This run uses the IHP SG13G2 PDK with a modified .lib file. The gates' delay, capacitance and power values were changed, so the results differ from those of the original IHP SG13G2. The other PDK files (.lef, .gds, wire RC) are unchanged.

<file path="src/rtl/alu_issue_seq.sv">
// alu_issue_seq: sequential issue front end for the combinational 64-bit ALU.
//   clk, reset            : clock and synchronous active-high reset
//   req_valid/req_ready   : request handshake (ALUOp, funct3, funct7_b5, op_a, op_b)
//   A, B, ALU_Sel         : registered operands and select code driven to the ALU
//   ALU_Out, z            : ALU result and zero flag sampled during EXEC
//   res_valid/res_ready   : result handshake (result, zero, branch_taken, illegal)
//   op_count              : number of completed result handshakes (wrapping)
module alu_issue_seq #(
    parameter int WIDTH = 64,
    parameter int CNT_W = 16
) (
    input  logic             clk,
    input  logic             reset,
    input  logic             req_valid,
    output logic             req_ready,
    input  logic [1:0]       ALUOp,
    input  logic [2:0]       funct3,
    input  logic             funct7_b5,
    input  logic [WIDTH-1:0] op_a,
    input  logic [WIDTH-1:0] op_b,
    output logic [WIDTH-1:0] A,
    output logic [WIDTH-1:0] B,
    output logic [3:0]       ALU_Sel,
    input  logic [WIDTH-1:0] ALU_Out,
    input  logic             z,
    output logic             res_valid,
    input  logic             res_ready,
    output logic [WIDTH-1:0] result,
    output logic             zero,
    output logic             branch_taken,
    output logic             illegal,
    output logic [CNT_W-1:0] op_count
);
    typedef enum logic [1:0] {IDLE, EXEC, DONE} state_t;
    state_t     state_q;
    logic       br_cls_q;
    logic [3:0] sel_d;
    logic       legal_d;
    // R-type with funct3 000 picks add/sub from funct7_b5; 111/110 ignore it.
    always_comb begin
        sel_d   = ALUOp == 2'b00   ? 4'b0010 :
                  ALUOp == 2'b01   ? 4'b0110 :
                  funct3 == 3'b111 ? 4'b0000 :
                  funct3 == 3'b110 ? 4'b0001 :
                  funct7_b5        ? 4'b0110 : 4'b0010;
        legal_d = !ALUOp[1] || (ALUOp == 2'b10 &&
                  (funct3 == 3'b000 || funct3 == 3'b111 || funct3 == 3'b110));
    end
    assign req_ready = state_q == IDLE;
    assign res_valid = state_q == DONE;
    always_ff @(posedge clk) begin
        if (reset) begin
            state_q      <= IDLE;
            br_cls_q     <= 1'b0;
            A            <= '0;
            B            <= '0;
            ALU_Sel      <= 4'b0010;
            result       <= '0;
            zero         <= 1'b0;
            branch_taken <= 1'b0;
            illegal      <= 1'b0;
            op_count     <= '0;
        end else begin
            case (state_q)
                IDLE: if (req_valid) begin
                    br_cls_q <= ALUOp == 2'b01;
                    if (legal_d) begin
                        A       <= op_a;
                        B       <= op_b;
                        ALU_Sel <= sel_d;
                        state_q <= EXEC;
                    end else begin
                        // Illegal requests bypass the ALU and leave its inputs untouched.
                        result       <= '0;
                        zero         <= 1'b0;
                        branch_taken <= 1'b0;
                        illegal      <= 1'b1;
                        state_q      <= DONE;
                    end
                end
                EXEC: begin
                    result       <= ALU_Out;
                    zero         <= z;
                    branch_taken <= br_cls_q & z;
                    illegal      <= 1'b0;
                    state_q      <= DONE;
                end
                DONE: if (res_ready) begin
                    op_count <= op_count + CNT_W'(1);
                    state_q  <= IDLE;
                end
                default: state_q <= IDLE;
            endcase
        end
    end
endmodule

</file>
<file path="config.mk">
export PLATFORM = ihp-sg13g2
export DESIGN_NAME = alu_issue_seq
export DESIGN_NICKNAME = d
export VERILOG_FILES = /design/src/rtl/alu_issue_seq.sv
export SDC_FILE = /design/constraint.sdc
export NUM_CORES = 1
export LEC_CHECK = 0
export BUFFER_PORTS_ARGS = -buffer_cell sg13g2_buf_2
export CAP_MARGIN = 20
export CORE_AREA = 18 18 208 211
export DETAILED_ROUTE_END_ITERATION = 16
export DIE_AREA = 0 0 226 229
export GPL_ROUTABILITY_DRIVEN = 0
export LIB_FILES = /design/modified/sg13g2_stdcell_typ_1p20V_25C.lib
export PLACE_DENSITY_LB_ADDON = 0.2
export SLEW_MARGIN = 20
export SYNTH_ARGS = -nofsm -noshare
export SYNTH_HDL_FRONTEND = slang
export SYNTH_SLANG_ARGS = --single-unit
</file>
<file path="constraint.sdc">
create_clock -name clk -period 2.6 [get_ports clk]
set_input_delay 0.52 -clock clk [delete_from_list [all_inputs] [get_ports clk]]
set_output_delay 0.52 -clock clk [all_outputs]
set_load 0.01 [all_outputs]
</file>
<file path="ihp-sg13g2_excerpts/config.mk">
# From ihp-sg13g2/config.mk (excerpt)
# A value set with ?= is a default, which the design's own settings replace.
export DONT_USE_CELLS += \
sg13g2_lgcp_1 \
sg13g2_sighold \
sg13g2_slgcp_1 \
sg13g2_dfrbp_2
export IO_PLACER_V ?= Metal2
export IO_PLACER_H ?= Metal3
export CORE_MARGIN ?= 17.5
export PLACE_DENSITY ?= 0.65
export MIN_ROUTING_LAYER    ?= Metal2
export MAX_ROUTING_LAYER    ?= Metal5
</file>
<file path="ihp-sg13g2_excerpts/tech.lef">
# From ihp-sg13g2/lef/sg13g2_tech.lef (excerpt)
LAYER Metal2
  TYPE ROUTING ;
  DIRECTION VERTICAL ;
  PITCH 0.48 ;
  WIDTH 0.20 ;
END Metal2
LAYER Metal3
  TYPE ROUTING ;
  DIRECTION HORIZONTAL ;
  PITCH 0.42 ;
  WIDTH 0.20 ;
END Metal3
LAYER Metal4
  TYPE ROUTING ;
  DIRECTION VERTICAL ;
  PITCH 0.48 ;
  WIDTH 0.20 ;
END Metal4
LAYER Metal5
  TYPE ROUTING ;
  DIRECTION HORIZONTAL ;
  PITCH 0.42 ;
  WIDTH 0.20 ;
END Metal5
# From ihp-sg13g2/lef/sg13g2_stdcell.lef (excerpt)
SITE CoreSite
  CLASS CORE ;
  SIZE 0.48 BY 3.78 ;
END CoreSite
</file>
<file path="ihp-sg13g2_excerpts/setRC.tcl">
# From ihp-sg13g2/setRC.tcl (excerpt)
# Resistance in kohm and capacitance in pF, per um of wire. Final timing uses extracted values instead.
set_layer_rc -layer Metal2 -resistance 2.53519E-03 -capacitance 1.69121E-04
set_layer_rc -layer Metal3 -resistance 1.54329E-03 -capacitance 1.82832E-04
set_layer_rc -layer Metal4 -resistance 6.31424E-04 -capacitance 1.66454E-04
set_layer_rc -layer Metal5 -resistance 6.84051E-04 -capacitance 8.57431E-05
set_wire_rc -signal -resistance 2.07259E-03 -capacitance 1.73072E-04
set_wire_rc -clock -resistance 2.48603E-03 -capacitance 1.44812E-04
</file>
<file path="ihp-sg13g2_excerpts/modified/cells.lib">
/* modified .lib: these are not the original PDK's values */
/* Excerpt of the modified library that the flow read. It holds, for a selection of cell families,
   the type with the most total area after synthesis of run 1. Some cells of the worst setup path
   after synthesis of run 1 are included. Delay tables are given for some arcs of that path, cut to
   the rows and columns near its slews and loads. Of an arc's conditions, only those that set its
   delay on the path are kept. The other tables are samples, cut to their first index points. Other
   cells, attributes and tables are omitted. */
/* /design/modified/sg13g2_stdcell_typ_1p20V_25C.lib (modified) */
library (sg13g2_stdcell_typ_1p20V_25C) {
  delay_model : table_lookup;
  capacitive_load_unit (1,pf);
  leakage_power_unit : "1pW";
  time_unit : "1ns";
  voltage_unit : "1V";
  input_threshold_pct_fall : 50;
  input_threshold_pct_rise : 50;
  nom_voltage : 1.2;
  output_threshold_pct_fall : 50;
  output_threshold_pct_rise : 50;
  slew_lower_threshold_pct_fall : 20;
  slew_lower_threshold_pct_rise : 20;
  slew_upper_threshold_pct_fall : 80;
  slew_upper_threshold_pct_rise : 80;
  power_lut_template (POWER_7x7ds1) {
    variable_1 : input_transition_time;
    variable_2 : total_output_net_capacitance;
  }
  lu_table_template (TIMING_DELAY_7x7ds1) {
    variable_1 : input_net_transition;
    variable_2 : total_output_net_capacitance;
  }
  power_lut_template (passive_POWER_7x1ds1) {
    variable_1 : input_transition_time;
  }
  cell (sg13g2_a21oi_1) {
    area : 9.072;
    cell_leakage_power : 90.4368;
    pin (Y) {
      direction : "output";
      function : "!((A1*A2)+B1)";
      timing () {
        related_pin : "A1";
        timing_sense : negative_unate;
        timing_type : combinational;
        cell_rise (TIMING_DELAY_7x7ds1) {
          index_1 ("0.0186, 0.0966, 0.174");
          index_2 ("0.001, 0.0234, 0.039");
          values ( \
            "0.0370591, 0.141175, 0.212301", \
            "0.0573918, 0.166818, 0.238279", \
            "0.0685219, 0.188377, 0.260747" \
          );
        }
      }
    }
    pin (A1) {
      direction : "input";
      capacitance : 0.00277281;
      rise_capacitance : 0.00274705;
      fall_capacitance : 0.00279857;
    }
    pin (A2) {
      direction : "input";
      capacitance : 0.00280553;
      rise_capacitance : 0.00284815;
      fall_capacitance : 0.00276291;
    }
    pin (B1) {
      direction : "input";
      capacitance : 0.00264803;
      rise_capacitance : 0.0027129;
      fall_capacitance : 0.00258317;
    }
  }
  cell (sg13g2_and2_1) {
    area : 9.072;
    cell_leakage_power : 93.5748;
    pin (X) {
      direction : "output";
      function : "(A*B)";
      timing () {
        related_pin : "A";
        timing_sense : positive_unate;
        timing_type : combinational;
        cell_rise (TIMING_DELAY_7x7ds1) {
          index_1 ("0.0186, 0.0966, 0.174");
          index_2 ("0.001, 0.0234, 0.039");
          values ( \
            "0.0629826, 0.128328, 0.169846", \
            "0.0935628, 0.159833, 0.201278", \
            "0.11363, 0.180685, 0.222346" \
          );
        }
      }
    }
    pin (A) {
      direction : "input";
      capacitance : 0.00226288;
      rise_capacitance : 0.00226449;
      fall_capacitance : 0.00226126;
    }
    pin (B) {
      direction : "input";
      capacitance : 0.00225715;
      rise_capacitance : 0.00230465;
      fall_capacitance : 0.00220964;
    }
  }
  cell (sg13g2_buf_4) {
    area : 14.5152;
    pin (X) {
      direction : "output";
      function : "A";
      timing () {
        related_pin : "A";
        timing_sense : positive_unate;
        timing_type : combinational;
        cell_fall (TIMING_DELAY_7x7ds1) {
          index_1 ("0.0186, 0.0966, 0.174");
          index_2 ("0.001, 0.0936");
          values ( \
            "0.0886713, 0.179837", \
            "0.14178, 0.234378", \
            "0.176825, 0.272386" \
          );
        }
      }
    }
    pin (A) {
      direction : "input";
      capacitance : 0.00336896;
      rise_capacitance : 0.00351187;
      fall_capacitance : 0.00322605;
    }
  }
  cell (sg13g2_buf_8) {
    area : 23.5872;
    cell_leakage_power : 422.541;
    pin (X) {
      direction : "output";
      function : "A";
      timing () {
        related_pin : "A";
        timing_sense : positive_unate;
        timing_type : combinational;
        cell_fall (TIMING_DELAY_7x7ds1) {
          index_1 ("0.0186, 0.0966");
          index_2 ("0.001, 0.1872");
          values ( \
            "0.0895179, 0.182589", \
            "0.142281, 0.23707" \
          );
        }
      }
    }
    pin (A) {
      direction : "input";
      capacitance : 0.00779486;
      rise_capacitance : 0.00792505;
      fall_capacitance : 0.00766468;
    }
  }
  cell (sg13g2_dfrbpq_1) {
    area : 48.9888;
    cell_leakage_power : 336.941;
    pin (Q) {
      direction : "output";
      function : "IQ";
      timing () {
        related_pin : "CLK";
        timing_sense : non_unate;
        timing_type : rising_edge;
        cell_rise (TIMING_DELAY_7x7ds1) {
          index_1 ("0.0186, 0.0966, 0.174");
          index_2 ("0.001, 0.0234, 0.039");
          values ( \
            "0.148496, 0.210478, 0.251628", \
            "0.184189, 0.246717, 0.287977", \
            "0.208574, 0.270987, 0.312237" \
          );
        }
      }
    }
    pin (CLK) {
      direction : "input";
      capacitance : 0.00199417;
      rise_capacitance : 0.00213793;
      fall_capacitance : 0.00182645;
      internal_power () {
        rise_power (passive_POWER_7x1ds1) {
          index_1 ("0.0186, 0.0966");
          values ( \
            "0.0111573, 0.0107671" \
          );
        }
      }
    }
    pin (D) {
      direction : "input";
      capacitance : 0.00102213;
      rise_capacitance : 0.00101486;
      fall_capacitance : 0.0010294;
    }
    pin (RESET_B) {
      direction : "input";
      capacitance : 0.0036624;
      rise_capacitance : 0.00366954;
      fall_capacitance : 0.00365643;
    }
    ff (IQ,IQN) {
      clear : "RESET_B'";
      clocked_on : "CLK";
      next_state : "D";
    }
  }
  cell (sg13g2_inv_1) {
    area : 5.4432;
    cell_leakage_power : 37.1719;
    pin (Y) {
      direction : "output";
      function : "!(A)";
      timing () {
        related_pin : "A";
        timing_sense : negative_unate;
        timing_type : combinational;
        cell_rise (TIMING_DELAY_7x7ds1) {
          index_1 ("0.0186, 0.0966");
          index_2 ("0.001, 0.0234, 0.039");
          values ( \
            "0.01748, 0.0721624, 0.108916", \
            "0.0338584, 0.108272, 0.146491" \
          );
        }
      }
    }
    pin (A) {
      direction : "input";
      capacitance : 0.00246601;
      rise_capacitance : 0.00251051;
      fall_capacitance : 0.00242151;
    }
  }
  cell (sg13g2_mux2_1) {
    area : 18.144;
    cell_leakage_power : 157.657;
    pin (X) {
      direction : "output";
      function : "(!S*A0)+(S*A1)";
      timing () {
        related_pin : "S";
        timing_sense : negative_unate;
        timing_type : combinational;
        when : "(A0 * !A1)";
        cell_fall (TIMING_DELAY_7x7ds1) {
          index_1 ("0.0186, 0.0966");
          index_2 ("0.001, 0.0234, 0.039");
          values ( \
            "0.112272, 0.165794, 0.195057", \
            "0.139314, 0.192778, 0.222139" \
          );
        }
      }
    }
    pin (A0) {
      direction : "input";
      capacitance : 0.00222444;
      rise_capacitance : 0.00225841;
      fall_capacitance : 0.00219046;
    }
    pin (A1) {
      direction : "input";
      capacitance : 0.00230769;
      rise_capacitance : 0.00234152;
      fall_capacitance : 0.00227386;
    }
    pin (S) {
      direction : "input";
      capacitance : 0.00404025;
      rise_capacitance : 0.00407727;
      fall_capacitance : 0.00400322;
    }
  }
  cell (sg13g2_nand3_1) {
    area : 9.072;
    cell_leakage_power : 72.3634;
    pin (Y) {
      direction : "output";
      function : "!(A*B*C)";
      internal_power () {
        related_pin : "C";
        rise_power (POWER_7x7ds1) {
          index_1 ("0.0186, 0.0966, 0.174");
          index_2 ("0.001, 0.0234, 0.039");
          values ( \
            "0.00209553, 0.00210615, 0.00207085", \
            "0.00190636, 0.00201109, 0.00200592", \
            "0.00195972, 0.00196083, 0.00198915" \
          );
        }
      }
    }
    pin (A) {
      direction : "input";
      capacitance : 0.00319654;
      rise_capacitance : 0.00323647;
      fall_capacitance : 0.00315662;
    }
    pin (B) {
      direction : "input";
      capacitance : 0.00334053;
      rise_capacitance : 0.00345755;
      fall_capacitance : 0.00322352;
    }
    pin (C) {
      direction : "input";
      capacitance : 0.00330688;
      rise_capacitance : 0.00344128;
      fall_capacitance : 0.00317248;
    }
  }
  cell (sg13g2_nand3b_1) {
    area : 12.7008;
    pin (Y) {
      direction : "output";
      function : "!(!A_N*B*C)";
      timing () {
        related_pin : "B";
        timing_sense : negative_unate;
        timing_type : combinational;
        cell_fall (TIMING_DELAY_7x7ds1) {
          index_1 ("0.0186, 0.0966");
          index_2 ("0.001, 0.0234");
          values ( \
            "0.0545446, 0.186647", \
            "0.0785971, 0.219161" \
          );
        }
      }
    }
    pin (A_N) {
      direction : "input";
      capacitance : 0.00246704;
      rise_capacitance : 0.0025003;
      fall_capacitance : 0.00243377;
    }
    pin (B) {
      direction : "input";
      capacitance : 0.00330013;
      rise_capacitance : 0.00341746;
      fall_capacitance : 0.00318279;
    }
    pin (C) {
      direction : "input";
      capacitance : 0.00331872;
      rise_capacitance : 0.00345338;
      fall_capacitance : 0.00318407;
    }
  }
  cell (sg13g2_nor2_1) {
    area : 7.2576;
    cell_leakage_power : 71.3142;
    pin (Y) {
      direction : "output";
      function : "!(A+B)";
    }
    pin (A) {
      direction : "input";
      capacitance : 0.00276702;
      rise_capacitance : 0.00274108;
      fall_capacitance : 0.00279295;
    }
    pin (B) {
      direction : "input";
      capacitance : 0.00265634;
      rise_capacitance : 0.00272342;
      fall_capacitance : 0.00258926;
    }
  }
  cell (sg13g2_nor3_2) {
    area : 16.3296;
    pin (Y) {
      direction : "output";
      function : "!(A+B+C)";
      timing () {
        related_pin : "C";
        timing_sense : negative_unate;
        timing_type : combinational;
        cell_rise (TIMING_DELAY_7x7ds1) {
          index_1 ("0.0186, 0.0966, 0.174");
          index_2 ("0.001, 0.0468");
          values ( \
            "0.0453719, 0.248455", \
            "0.0681369, 0.277182", \
            "0.0821153, 0.307179" \
          );
        }
      }
    }
    pin (A) {
      direction : "input";
      capacitance : 0.00524132;
      rise_capacitance : 0.00518146;
      fall_capacitance : 0.00530118;
    }
    pin (B) {
      direction : "input";
      capacitance : 0.00523414;
      rise_capacitance : 0.00523264;
      fall_capacitance : 0.00523563;
    }
    pin (C) {
      direction : "input";
      capacitance : 0.00507038;
      rise_capacitance : 0.00522627;
      fall_capacitance : 0.00491449;
    }
  }
  cell (sg13g2_o21ai_1) {
    area : 9.072;
    cell_leakage_power : 79.7832;
    pin (Y) {
      direction : "output";
      function : "!((A1+A2)*B1)";
      timing () {
        related_pin : "A1";
        timing_sense : negative_unate;
        timing_type : combinational;
        cell_rise (TIMING_DELAY_7x7ds1) {
          index_1 ("0.0186, 0.0966, 0.174");
          index_2 ("0.001, 0.0234");
          values ( \
            "0.0748625, 0.250462", \
            "0.10679, 0.286756", \
            "0.12755, 0.317817" \
          );
        }
      }
      internal_power () {
        related_pin : "B1";
        rise_power (POWER_7x7ds1) {
          index_1 ("0.0186, 0.0966, 0.174");
          index_2 ("0.001, 0.0234, 0.039");
          values ( \
            "0.00186423, 0.00242956, 0.00242117", \
            "0.00169541, 0.00216974, 0.00221264", \
            "0.00185863, 0.00201051, 0.0021606" \
          );
        }
      }
    }
    pin (A1) {
      direction : "input";
      capacitance : 0.00320297;
      rise_capacitance : 0.00329097;
      fall_capacitance : 0.00311497;
    }
    pin (A2) {
      direction : "input";
      capacitance : 0.00317357;
      rise_capacitance : 0.00335116;
      fall_capacitance : 0.00299598;
    }
    pin (B1) {
      direction : "input";
      capacitance : 0.00304915;
      rise_capacitance : 0.00313464;
      fall_capacitance : 0.00296366;
    }
  }
  cell (sg13g2_or4_1) {
    area : 14.5152;
    cell_leakage_power : 91.8407;
    pin (X) {
      direction : "output";
      function : "(A+B+C+D)";
      timing () {
        related_pin : "B";
        timing_sense : positive_unate;
        timing_type : combinational;
        cell_fall (TIMING_DELAY_7x7ds1) {
          index_1 ("0.0186, 0.0966");
          index_2 ("0.001, 0.0234");
          values ( \
            "0.174072, 0.257528", \
            "0.199537, 0.283143" \
          );
        }
      }
    }
    pin (A) {
      direction : "input";
      capacitance : 0.00225143;
      rise_capacitance : 0.00226289;
      fall_capacitance : 0.00223997;
    }
    pin (B) {
      direction : "input";
      capacitance : 0.00217252;
      rise_capacitance : 0.00220306;
      fall_capacitance : 0.00214199;
    }
    pin (C) {
      direction : "input";
      capacitance : 0.00214402;
      rise_capacitance : 0.00218837;
      fall_capacitance : 0.00209968;
    }
    pin (D) {
      direction : "input";
      capacitance : 0.00207259;
      rise_capacitance : 0.00216332;
      fall_capacitance : 0.00198187;
    }
  }
  cell (sg13g2_tiehi) {
    area : 7.2576;
    cell_leakage_power : 40.6463;
    pin (L_HI) {
      direction : "output";
      function : "1";
    }
  }
  cell (sg13g2_xnor2_1) {
    area : 14.5152;
    cell_leakage_power : 140.232;
    pin (Y) {
      direction : "output";
      function : "!(A^B)";
      timing () {
        related_pin : "A";
        timing_sense : non_unate;
        timing_type : combinational;
        cell_rise (TIMING_DELAY_7x7ds1) {
          index_1 ("0.0186, 0.0966");
          index_2 ("0.001, 0.0234, 0.039");
          values ( \
            "0.0614676, 0.210649, 0.312272", \
            "0.0925897, 0.246999, 0.349033" \
          );
        }
      }
    }
    pin (A) {
      direction : "input";
      capacitance : 0.00477852;
      rise_capacitance : 0.00480673;
      fall_capacitance : 0.00475031;
    }
    pin (B) {
      direction : "input";
      capacitance : 0.00432506;
      rise_capacitance : 0.00434317;
      fall_capacitance : 0.00430696;
    }
  }
}
</file>
# results with the modified .lib
==> The excerpt's cells in the synthesized netlist of run 1 <==
{ "synth_cells_by_type": {"columns": ["cell", "count", "total_area_um2"], "rows": [
  ["dfrbpq_1", 217, 10630.6],
  ["o21ai_1", 201, 1823.5],
  ["nand3_1", 138, 1251.9],
  ["a21oi_1", 133, 1206.6],
  ["nand3b_1", 66, 838.3],
  ["and2_1", 65, 589.7],
  ["buf_8", 24, 566.1],
  ["nor2_1", 19, 137.9],
  ["buf_4", 8, 116.1],
  ["mux2_1", 5, 90.7],
  ["xnor2_1", 6, 87.1],
  ["or4_1", 5, 72.6],
  ["inv_1", 11, 59.9],
  ["nor3_2", 3, 49.0],
  ["tiehi", 1, 7.3],
  ["other types (16)", 206, 1913.5],
  ["all cells", 1108, 19440.7]
]} }

==> Slew, load and delay along the worst setup path after synthesis of run 1 <==
No wires, ideal clock.
{ "synth_launch": {"kind": "in2reg", "port_arrival_ns": 0.5200} }
{ "synth_path_arcs": {"columns": ["cell", "pins", "edges", "in_slew_ns", "fanout", "load_pF", "cell_delay_ns", "t_out_ns"], "rows": [
  ["nand3b_1", "B to Y", "rise to fall", 0.0000, 1, 0.0032, 0.0617, 0.5817],
  ["buf_4", "A to X", "fall to fall", 0.0539, 8, 0.0224, 0.1339, 0.7156],
  ["or4_1", "B to X", "fall to fall", 0.0468, 1, 0.0032, 0.1916, 0.9072],
  ["buf_4", "A to X", "fall to fall", 0.0412, 3, 0.0131, 0.1160, 1.0232],
  ["buf_8", "A to X", "fall to fall", 0.0369, 10, 0.0340, 0.1184, 1.1416],
  ["nor3_2", "C to Y", "fall to rise", 0.0409, 1, 0.0041, 0.0656, 1.2073],
  ["mux2_1", "S to X", "rise to fall", 0.0722, 1, 0.0010, 0.1309, 1.3382]
]} }
{ "synth_path_end": {"t_arrival_ns": 1.3382, "required_ns": 2.4866, "setup_slack_ns": 1.1484} }

# results with the modified .lib
==> results of run 1 <==
metal layers:
metal	up-vias	part of all wire	global-route usage
Metal2	4954	0.52	0.328
Metal3	300	0.44	0.203
Metal5	-	0	0
Metal4	0	0.031	0.00301
Metal1	5437	-	-
metrics by stage:
step                       util  hold slack (ns)
final                     0.735            0.263
after global routing      0.735            0.223
after CTS                 0.735            0.235
after detailed placement  0.695            0.273
after global placement    0.695            0.266
after floorplan               -            0.253
cell type report:
type	instances	area [µm²]	share of cell area
sequential	217	10600	0.403
multi-input combinational	750	7280	0.276
inverter	11	59.9	0.00227
timing repair buffer	619	5350	0.203
clock buffer	35	1440	0.0547
tie	218	1580	0.0601
cell families (layout without fill, tap and decap cells):
logic type,Yosys count,in the layout
buf+inv,139,665
compound gates,400,400
flops,217,217
simple gates,338,338
other cells,2,218
mux,5,5
xor+xnor,7,7
state kept, by name, summed over array words and instances (netlist names):
register / cells
zero: 1
br_cls_q: 1
op_count: 16
branch_taken: 1
state_q: 2
illegal: 1
B: 64
result: 64
A: 64
ALU_Sel: 3
how the worst max path moves through the flow:
stage                              end  slack, ns  cells after the start
final                       result[16]       0.78                      7
after global routing         result[6]       0.55                      7
after CTS                    result[6]       0.74                      7
after detailed placement          A[5]       0.58                      7
after global placement           B[58]       0.64                      7
after floorplan           op_count[11]       1.15                      7
Yosys cell counts:
master,count
a21oi_1,133
a221oi_1,1
a22oi_1,65
and2_1,65
and3_1,3
buf_1,55
buf_2,41
buf_4,8
buf_8,24
dfrbpq_1,217
inv_1,11
mux2_1,5
nand2_1,11
nand2b_1,2
nand3_1,138
nand3b_1,66
nand4_1,4
nor2_1,19
nor2_2,1
nor2b_1,6
nor3_1,5
nor3_2,3
nor4_1,5
o21ai_1,201
or2_1,2
or3_1,3
or4_1,5
tiehi,1
tielo,1
xnor2_1,6
xor2_1,1
power by group through the flow:
| stage | registers (mW) | logic (mW) | clock network (mW) |
|---|---|---|---|
| 2_1_floorplan | 4.88 | 0.378 | 0 |
| 3_3_place_gp | 4.86 | 0.697 | 0 |
| 3_5_place_dp | 4.87 | 0.714 | 0 |
| 4_1_cts | 4.81 | 0.720 | 2.59 |
| 5_1_grt | 4.82 | 0.806 | 2.70 |
| 6_report | 4.82 | 0.733 | 2.57 |
worst max-delay path: cells and delay by family (launching register included):
| family | cells | cell delay [ns] |
|---|---|---|
| buffers and inverters | 3 | 0.91 |
| DFF | 1 | 0.21 |
| AOI/OAI and AO/OA | 2 | 0.18 |
| and+or+nand+nor | 2 | 0.38 |
==> metrics.txt, run 1 <==
switching pwr=1.34 mW; dpl cells=1815; mux contribution to synthesized area=0.00467; type of destination of the critical path=flop; clock root buffer=buf_8; nets=2053; # rows=50; initial antenna violation count=0; synth top area cells=dfrbpq_1, o21ai_1, nand3_1; routed vias=10700; TritonCTS Buffers=33; worst setup path class=flop to flop; WP data arrival=2.13 ns; postcts setup bufs=0; Max Root-Sink Buffers=3; startpoint types=flop; Comb power frac=0.090; power per cell area=308 nW/µm²; Final min period=1.82 ns; xor/xnor share of the synthesized area=0.00523; CTS tree=done; most frequent cells in the layout=buf_2, dfrbpq_1, tiehi; hold depth=3; drt wl/cell=28.4 µm; worst-path maximum fanout=8; slew of the pin with the lowest slew margin=0.399 ns; most common cell after layout, fill and taps aside=buf_2; syn avg cell area=17.5 µm²; Synth cell types=31; Die H=229 µm; Final period util=0.700; clock share of power=0.317; Seq/Total Area, Yosys=0.547; final clock skew=0.0159 ns; first-pass GRT wire length=78400 µm; Slew HR=0.841; fin area=26300 µm²; vias in the first global route=10900; hold_buf cts=0; Finished Layout Cells=1850; htree depth=2; area growth from synthesis to layout=35.5%; Hold Path Origin=op_a[19]; die footprint=51800 µm²; status=finished clean; post-synth top area cell=dfrbpq_1; Detailed Routing Iterations Pass 1=5; overall global routing resource usage=0.130; CP cell instances=buf_1 > nand2b_1 > nor2_1 > buf_1 > buf_1 > a22oi_1 > o21ai_1; Placed Area=24900 µm²; Synth Instances=1108; Fmax=550 MHz; CTS resizes=0; Netlist Area Pre-Place=19400 µm²; r2r startpoint=state_q[0]; R2R Setup Slk=0.78 ns; largest net degree at the start of global routing=9; routed wl Metal4=1620 µm; antenna-violating nets left=0; hold worst-path end=A[19]; final setup vio count=0; simple-gate area share of the yosys netlist=0.172; max-slew violation count=0; pins over their fanout limit=0; Worst R2R Path Depth=7; clk sinks=217; Total Power=8.12 mW; Placement Setup Slack=0.579 ns; Internal=6.78 mW; I/O Buffers=418; largest family of logic cells by synthesized area=compound AO/OA/AOI/OAI gates; CP max stage cell=buf_1; CP Launch Point=state_q[0]; Seq pwr share=0.593; dpl hpwl=42800 µm; setup ws final=0.780 ns; Req. time, crit path=2.91 ns; Worst path max stage delay=0.34 ns; drt total wl=52500 µm; most used cell, CP=buf_1; I/O Pins=420; GRT Residual Overflow=0; # Max-Cap Violations=0; switching portion of total power=0.165; Ys Warns=1; unrepaired setup endpoints after global routing=no; # Taps=0; Core Area=35800 µm²; ANT cells=0; vias per cell=5.78; Setup TNS Final=0 ns; post-synth top area share=0.547; Pleak=518 nW; Clock Pin Slew Worst Setup and Hold Paths=0.04 ns; Compound-Gate Fraction of Synth Area=0.193; DR DRC count=0; reg2reg end=result[16]; DRT iter0 DRCs=709; Horiz. Die Dim=226 µm; Initial Util=0.543; clock latency on the worst-skew pair=0.44 ns; wire length on Metal2=27500 µm; final hold viol count=0; peak supply drop=5.70 mV; hold crit path type=input pin to flop; Yosys reg bits=217; fillers=1647; WL Metal3=23300 µm; fraction of layout cells with a size suffix above 1=0.258
Note: power is estimated with default switching activity, not from simulation.
==> run 2, diff against run 1 <==
Settings changed: CORE_AREA 18 18 208 211 to 18 18 215 218, DIE_AREA 0 0 226 229 to 0 0 233 236.
Clock period 2.6 ns to 1.8 ns, I/O delays scaled along.
# results with the modified .lib
==> metrics.txt, run 2 (same netlist as run 1, synthesis figures left out) <==
I/O Pins=420 (unchanged); most common cell after layout, fill and taps aside=buf_2; # Max-Cap Violations=0 (unchanged); Initial Util=0.504 (-0.0387); Clock Pin Slew Worst Setup and Hold Paths=0.04 ns (about the same); clk sinks=217 (unchanged); peak supply drop=8.99 mV (+58%); routed vias=10500 (-1.9%); Metal4 Usage GRT=0 (-0.00301); Worst R2R Path Depth=6 (-1); nets=2066 (+0.63%); hold worst-path end=A[43]; die footprint=55000 µm² (+6.2%); pins over their fanout limit=0 (unchanged); dpl hpwl=42400 µm (-1.0%); Horiz. Die Dim=233 µm (+3.1%); Total Power=11.7 mW (+45%); initial antenna violation count=0 (unchanged); DR DRC count=0 (unchanged); # rows=52 (+4.0%); reg2reg end=result[2]; R2R Setup Slk=0.27 ns (-0.51 ns); Die H=236 µm (+3.1%); antenna-violating nets left=0 (unchanged); WP data arrival=1.84 ns (-0.29 ns); hold depth=3 (unchanged); CP Launch Point=state_q[1]; drt total wl=51800 µm (-1.2%); vias in the first global route=10800 (-0.81%); Regs by FF count=A: 64 flops, B: 64 flops, result: 64 flops; first-pass GRT wire length=76900 µm (-1.9%); final hold viol count=0 (unchanged); postcts setup bufs=0 (unchanged); Req. time, crit path=2.11 ns (-0.80 ns); Max Root-Sink Buffers=3 (unchanged); most frequent cells in the layout=buf_2, dfrbpq_1, tiehi; r2r startpoint=state_q[1]; power per cell area=441 nW/µm² (+43%); TritonCTS Buffers=33 (unchanged); Min Hold Slack=0.105 ns (-0.158 ns); worst-path maximum fanout=8 (unchanged); overall global routing resource usage=0.119 (-0.0105); Metal3 usage=0.195 (-0.00831); final setup vio count=0 (unchanged); Final min period=1.53 ns (-0.289 ns); CTS resizes=0 (unchanged); DRT iter0 DRCs=621 (-12%); worst setup path class=flop to flop; area growth from synthesis to layout=37.0%; max-slew violation count=0 (unchanged); CTS tree=done; unrepaired setup endpoints after global routing=no; Detailed Routing Iterations Pass 1=5 (unchanged); startpoint types=flop; clock root buffer=buf_8; # Taps=0 (unchanged); Final period util=0.850 (+0.151); htree depth=2 (unchanged); Core Area=38600 µm² (+7.7%); GRT Residual Overflow=0 (unchanged); largest net degree at the start of global routing=9 (unchanged); drt wl/cell=27.8 µm (-1.9%); ANT cells=0 (unchanged); I/O Buffers=418 (unchanged); Fmax=653 MHz (+19%); vias per cell=5.63 (-2.5%); Most Crowded Layer GR=Metal2; slew of the pin with the lowest slew margin=0.270 ns (-0.129 ns); final clock skew=0.00675 ns (-0.00919 ns); Metal2 Use GR=0.294 (-0.0347); Slew HR=0.892 (+0.0515); type of destination of the critical path=flop; fraction of layout cells with a size suffix above 1=0.265 (+0.00679); status=finished clean; hold crit path type=input pin to flop; Hold Path Origin=op_a[43]; Pleak=626 nW (+21%); clock latency on the worst-skew pair=0.44 ns (about the same); hold_buf cts=0 (unchanged)
==> run 2: changes by cell type in the layout (fill, tap and decap cells not counted), sizes merged <==
cell,change
buf,+13
==> run 2: cell type report <==
type                    instances  area, µm²
clock buffers                  35       1440
fillers                      1897      12000
inverters                      11       59.9
multi-input cells             750       7280
flip-flops and latches        217      10600
tie cells                     218       1580
repair buffers                632       5630
==> run 2: metal layers <==
| metal | wire (µm) | up-vias |
|---|---|---|
| Metal1 | - | 5450 |
| Metal2 | 27000 | 4841 |
| Metal3 | 23800 | 198 |
| Metal4 | 1090 | 4 |
| Metal5 | 8 | - |
==> run 2: critical path: stages, from the launching register on <==
cell and delay [ns]:
dfrbpq_1 0.24, buf_1 0.30, buf_1 0.32, buf_1 0.30, and2_1 0.13, a22oi_1 0.04, o21ai_1 0.06
==> run 2: worst max path at each step <==
stage	endpoint	slack, ns	cells past startpoint
after floorplan	op_count[11]	0.51	7
after global placement	B[30]	0.15	8
after detailed placement	B[16]	-0.03	9
after CTS	result[2]	0.26	6
after global routing	result[2]	0.11	6
final	result[2]	0.27	6
==> run 2: metrics by stage <==
stage                     instance area, µm²  utilization  TNS (ns)  cells  setup WS [ns]
final                                  26600        0.690         0   1863          0.269
after global routing                   26600        0.690         0   1863          0.112
after CTS                              26600        0.690         0   1863          0.259
after detailed placement               25200        0.653   -0.0935   1828        -0.0318
after global placement                 25200        0.653         0   1827          0.153
after floorplan                        21000            -         0   1324          0.508
==> run 2: power by group <==
part / total (mW) / switching [mW] / internal, mW
sequential: 6.95 / 0.0937 / 6.86
combinational: 1.09 / 0.628 / 0.459
clock: 3.71 / 1.20 / 2.50
==> run 3, diff against run 2 <==
Settings changed: ABC_AREA set to 1, CORE_AREA 18 18 215 218 to 18 18 204 207, DIE_AREA 0 0 233 236 to 0 0 222 225.
# results with the modified .lib
==> metrics.txt, run 3 <==
Initial Util=0.487 (-0.0172); clock latency on the worst-skew pair=0.44 ns (about the same); largest net degree at the start of global routing=9 (unchanged); die footprint=50000 µm² (-9.2%); peak supply drop=9.87 mV (+9.8%); reg2reg end=A[30]; overall global routing resource usage=0.110 (-0.00962); Final period util=0.878 (+0.0271); status=finished clean; Min Hold Slack=0.0854 ns (-0.0191 ns); Synth cell types=23 (-26%); Internal=9.90 mW (+0.84%); vias in the first global route=8855 (-18%); htree depth=2 (unchanged); most frequent cells after synthesis=dfrbpq_1, a21oi_1, inv_1; CTS tree=done; pins over their fanout limit=0 (unchanged); switching pwr=1.84 mW (-4.7%); final setup vio count=0 (unchanged); Detailed Routing Iterations Pass 1=5 (unchanged); Placed Area=22700 µm² (-9.9%); Synth Instances=980 (-12%); fillers=1652 (-13%); # Max-Cap Violations=0 (unchanged); switching portion of total power=0.156 (-0.00756); Pleak=547 nW (-13%); antenna-violating nets left=0 (unchanged); final hold viol count=0 (unchanged); clock root buffer=buf_8; most common cell in the netlist=dfrbpq_1; I/O Pins=420 (unchanged); worst-path maximum fanout=8 (unchanged); dpl cells=1672 (-8.5%); Total Power=11.7 mW (about the same); Worst path max stage delay=0.24 ns (-0.08 ns); # rows=49 (-5.8%); nets=1910 (-7.6%); dpl hpwl=36000 µm (-15%); most frequent cells in the layout=buf_2, dfrbpq_1, tiehi; fin area=24100 µm² (-9.4%); syn avg cell area=17.1 µm² (-2.6%); post-synth top area share=0.635 (+0.0881); Comb power frac=0.085 (-0.008); power per cell area=487 nW/µm² (+10%); Final min period=1.58 ns (+0.0488 ns); Ys Warns=1 (unchanged); Clock Pin Slew Worst Setup and Hold Paths=0.04 ns (about the same); Max Root-Sink Buffers=3 (unchanged); slew of the pin with the lowest slew margin=0.252 ns (-0.0186 ns); Worst R2R Path Depth=9 (+3); area growth from synthesis to layout=44.1%; register area=10600 µm² (unchanged); CP Launch Point=state_q[1]; final clock skew=0.00388 ns (-0.00287 ns); fin util=0.701 (+0.0113); drt wl/cell=25.2 µm (-9.6%); clock share of power=0.314 (-0.002); Yosys reg bits=217 (unchanged); worst setup path class=flop to flop; Regs by FF count=A: 64 flops, B: 64 flops, result: 64 flops; Fmax=633 MHz (-3.1%); drt total wl=43000 µm (-17%); max-slew violation count=0 (unchanged); CP cell instances=nor2_1 > nand2_1 > nor2_2 > buf_8 > buf_8 > buf_1 > buf_2 > o21ai_1 > a21oi_1; r2r startpoint=state_q[1]; CP max stage cell=buf_2; clk sinks=217 (unchanged); WP data arrival=1.90 ns (+0.06 ns); GRT Residual Overflow=0 (unchanged); post-synth top area cell=dfrbpq_1; synth top area cells=dfrbpq_1, a21oi_1, o21ai_1; Setup TNS Final=0 ns (unchanged); # Taps=0 (unchanged); most used cell, CP=buf_8; ANT cells=0 (unchanged); fraction of layout cells with a size suffix above 1=0.296 (+0.0313); Seq pwr share=0.601 (+0.009); area occupied by multi-input gates=4670 µm² (-36%); Slew HR=0.900 (+0.00742); unrepaired setup endpoints after global routing=no; Die H=225 µm (-4.7%); Finished Layout Cells=1707 (-8.4%); DR DRC count=0 (unchanged); setup ws final=0.220 ns (-0.0488 ns); routed vias=8533 (-19%); first-pass GRT wire length=63000 µm (-18%); Req. time, crit path=2.12 ns (about the same); type of destination of the critical path=flop; DRT iter0 DRCs=417 (-33%); Core Area=34400 µm² (-11%); R2R Setup Slk=0.22 ns (-0.05 ns); TritonCTS Buffers=33 (unchanged); startpoint types=flop; Netlist Area Pre-Place=16700 µm² (-14%); Seq/Total Area, Yosys=0.635 (+0.0881); most common cell after layout, fill and taps aside=buf_2; hold crit path type=input pin to flop; initial antenna violation count=0 (unchanged); Placement Setup Slack=-0.153 ns (-0.121 ns); Post-synth top flop=dfrbpq_1; vias per cell=5.00 (-11%); Horiz. Die Dim=222 µm (-4.7%); CP endpoint=A[30]; I/O Buffers=418 (unchanged)
[run 3: cell type report]
class,instances,area share
tie,218,0.0656
clock buffer,35,0.0597
inverter,152,0.0344
timing repair buffer,545,0.206
multi-input combinational,540,0.194
sequential,217,0.441
[run 3: cells by family after synthesis]
logic type	synth area share
AO/OA/AOI/OAI	0.181
buffers and inverters	0.0854
flip-flops	0.635
AND/OR/NAND/NOR	0.0983
other	0.000867
[run 3: power by group through the flow]
| stage | sequential [mW] | clock [mW] | combinational, mW |
|---|---|---|---|
| after CTS | 7.06 | 3.72 | 0.990 |
| final | 7.06 | 3.68 | 0.999 |
| after global placement | 7.13 | 0 | 0.958 |
| after detailed placement | 7.13 | 0 | 0.983 |
| after global routing | 7.08 | 3.89 | 1.10 |
| after floorplan | 7.17 | 0 | 0.362 |
[run 3: how the worst min path moves through the flow]
stage	cells past startpoint	from	to	slack, ns
finish	3	op_a[59]	A[59]	0.09
global route	3	op_a[34]	A[34]	0.04
CTS	3	op_a[28]	A[28]	0.06
detailed placement	2	result[19]	result[19]	0.26
global placement	2	result[22]	result[22]	0.26
floorplan	2	br_cls_q	br_cls_q	0.25
[run 3: critical path, delay by kind of cell, from the launching register on]
kind	cells	cell delay (ns)
AOI/OAI and AO/OA	2	0.16
buffers and inverters	4	0.72
DFF	1	0.21
and+or+nand+nor	3	0.38
[run 3: routing by layer]
| metal | GRT usage | wire length, µm |
|---|---|---|
| Metal2 | 0.262 | 22100 |
| Metal4 | 0.00172 | 911 |
| Metal3 | 0.183 | 20000 |
| Metal5 | 0 | 0 |
[run 3: timing repair]
item	in CTS	in global routing
setup buffers	0	0
resized for setup	0	1
hold buffers	0	0
setup endpoints to repair	0	14
hold endpoints to repair	0	0
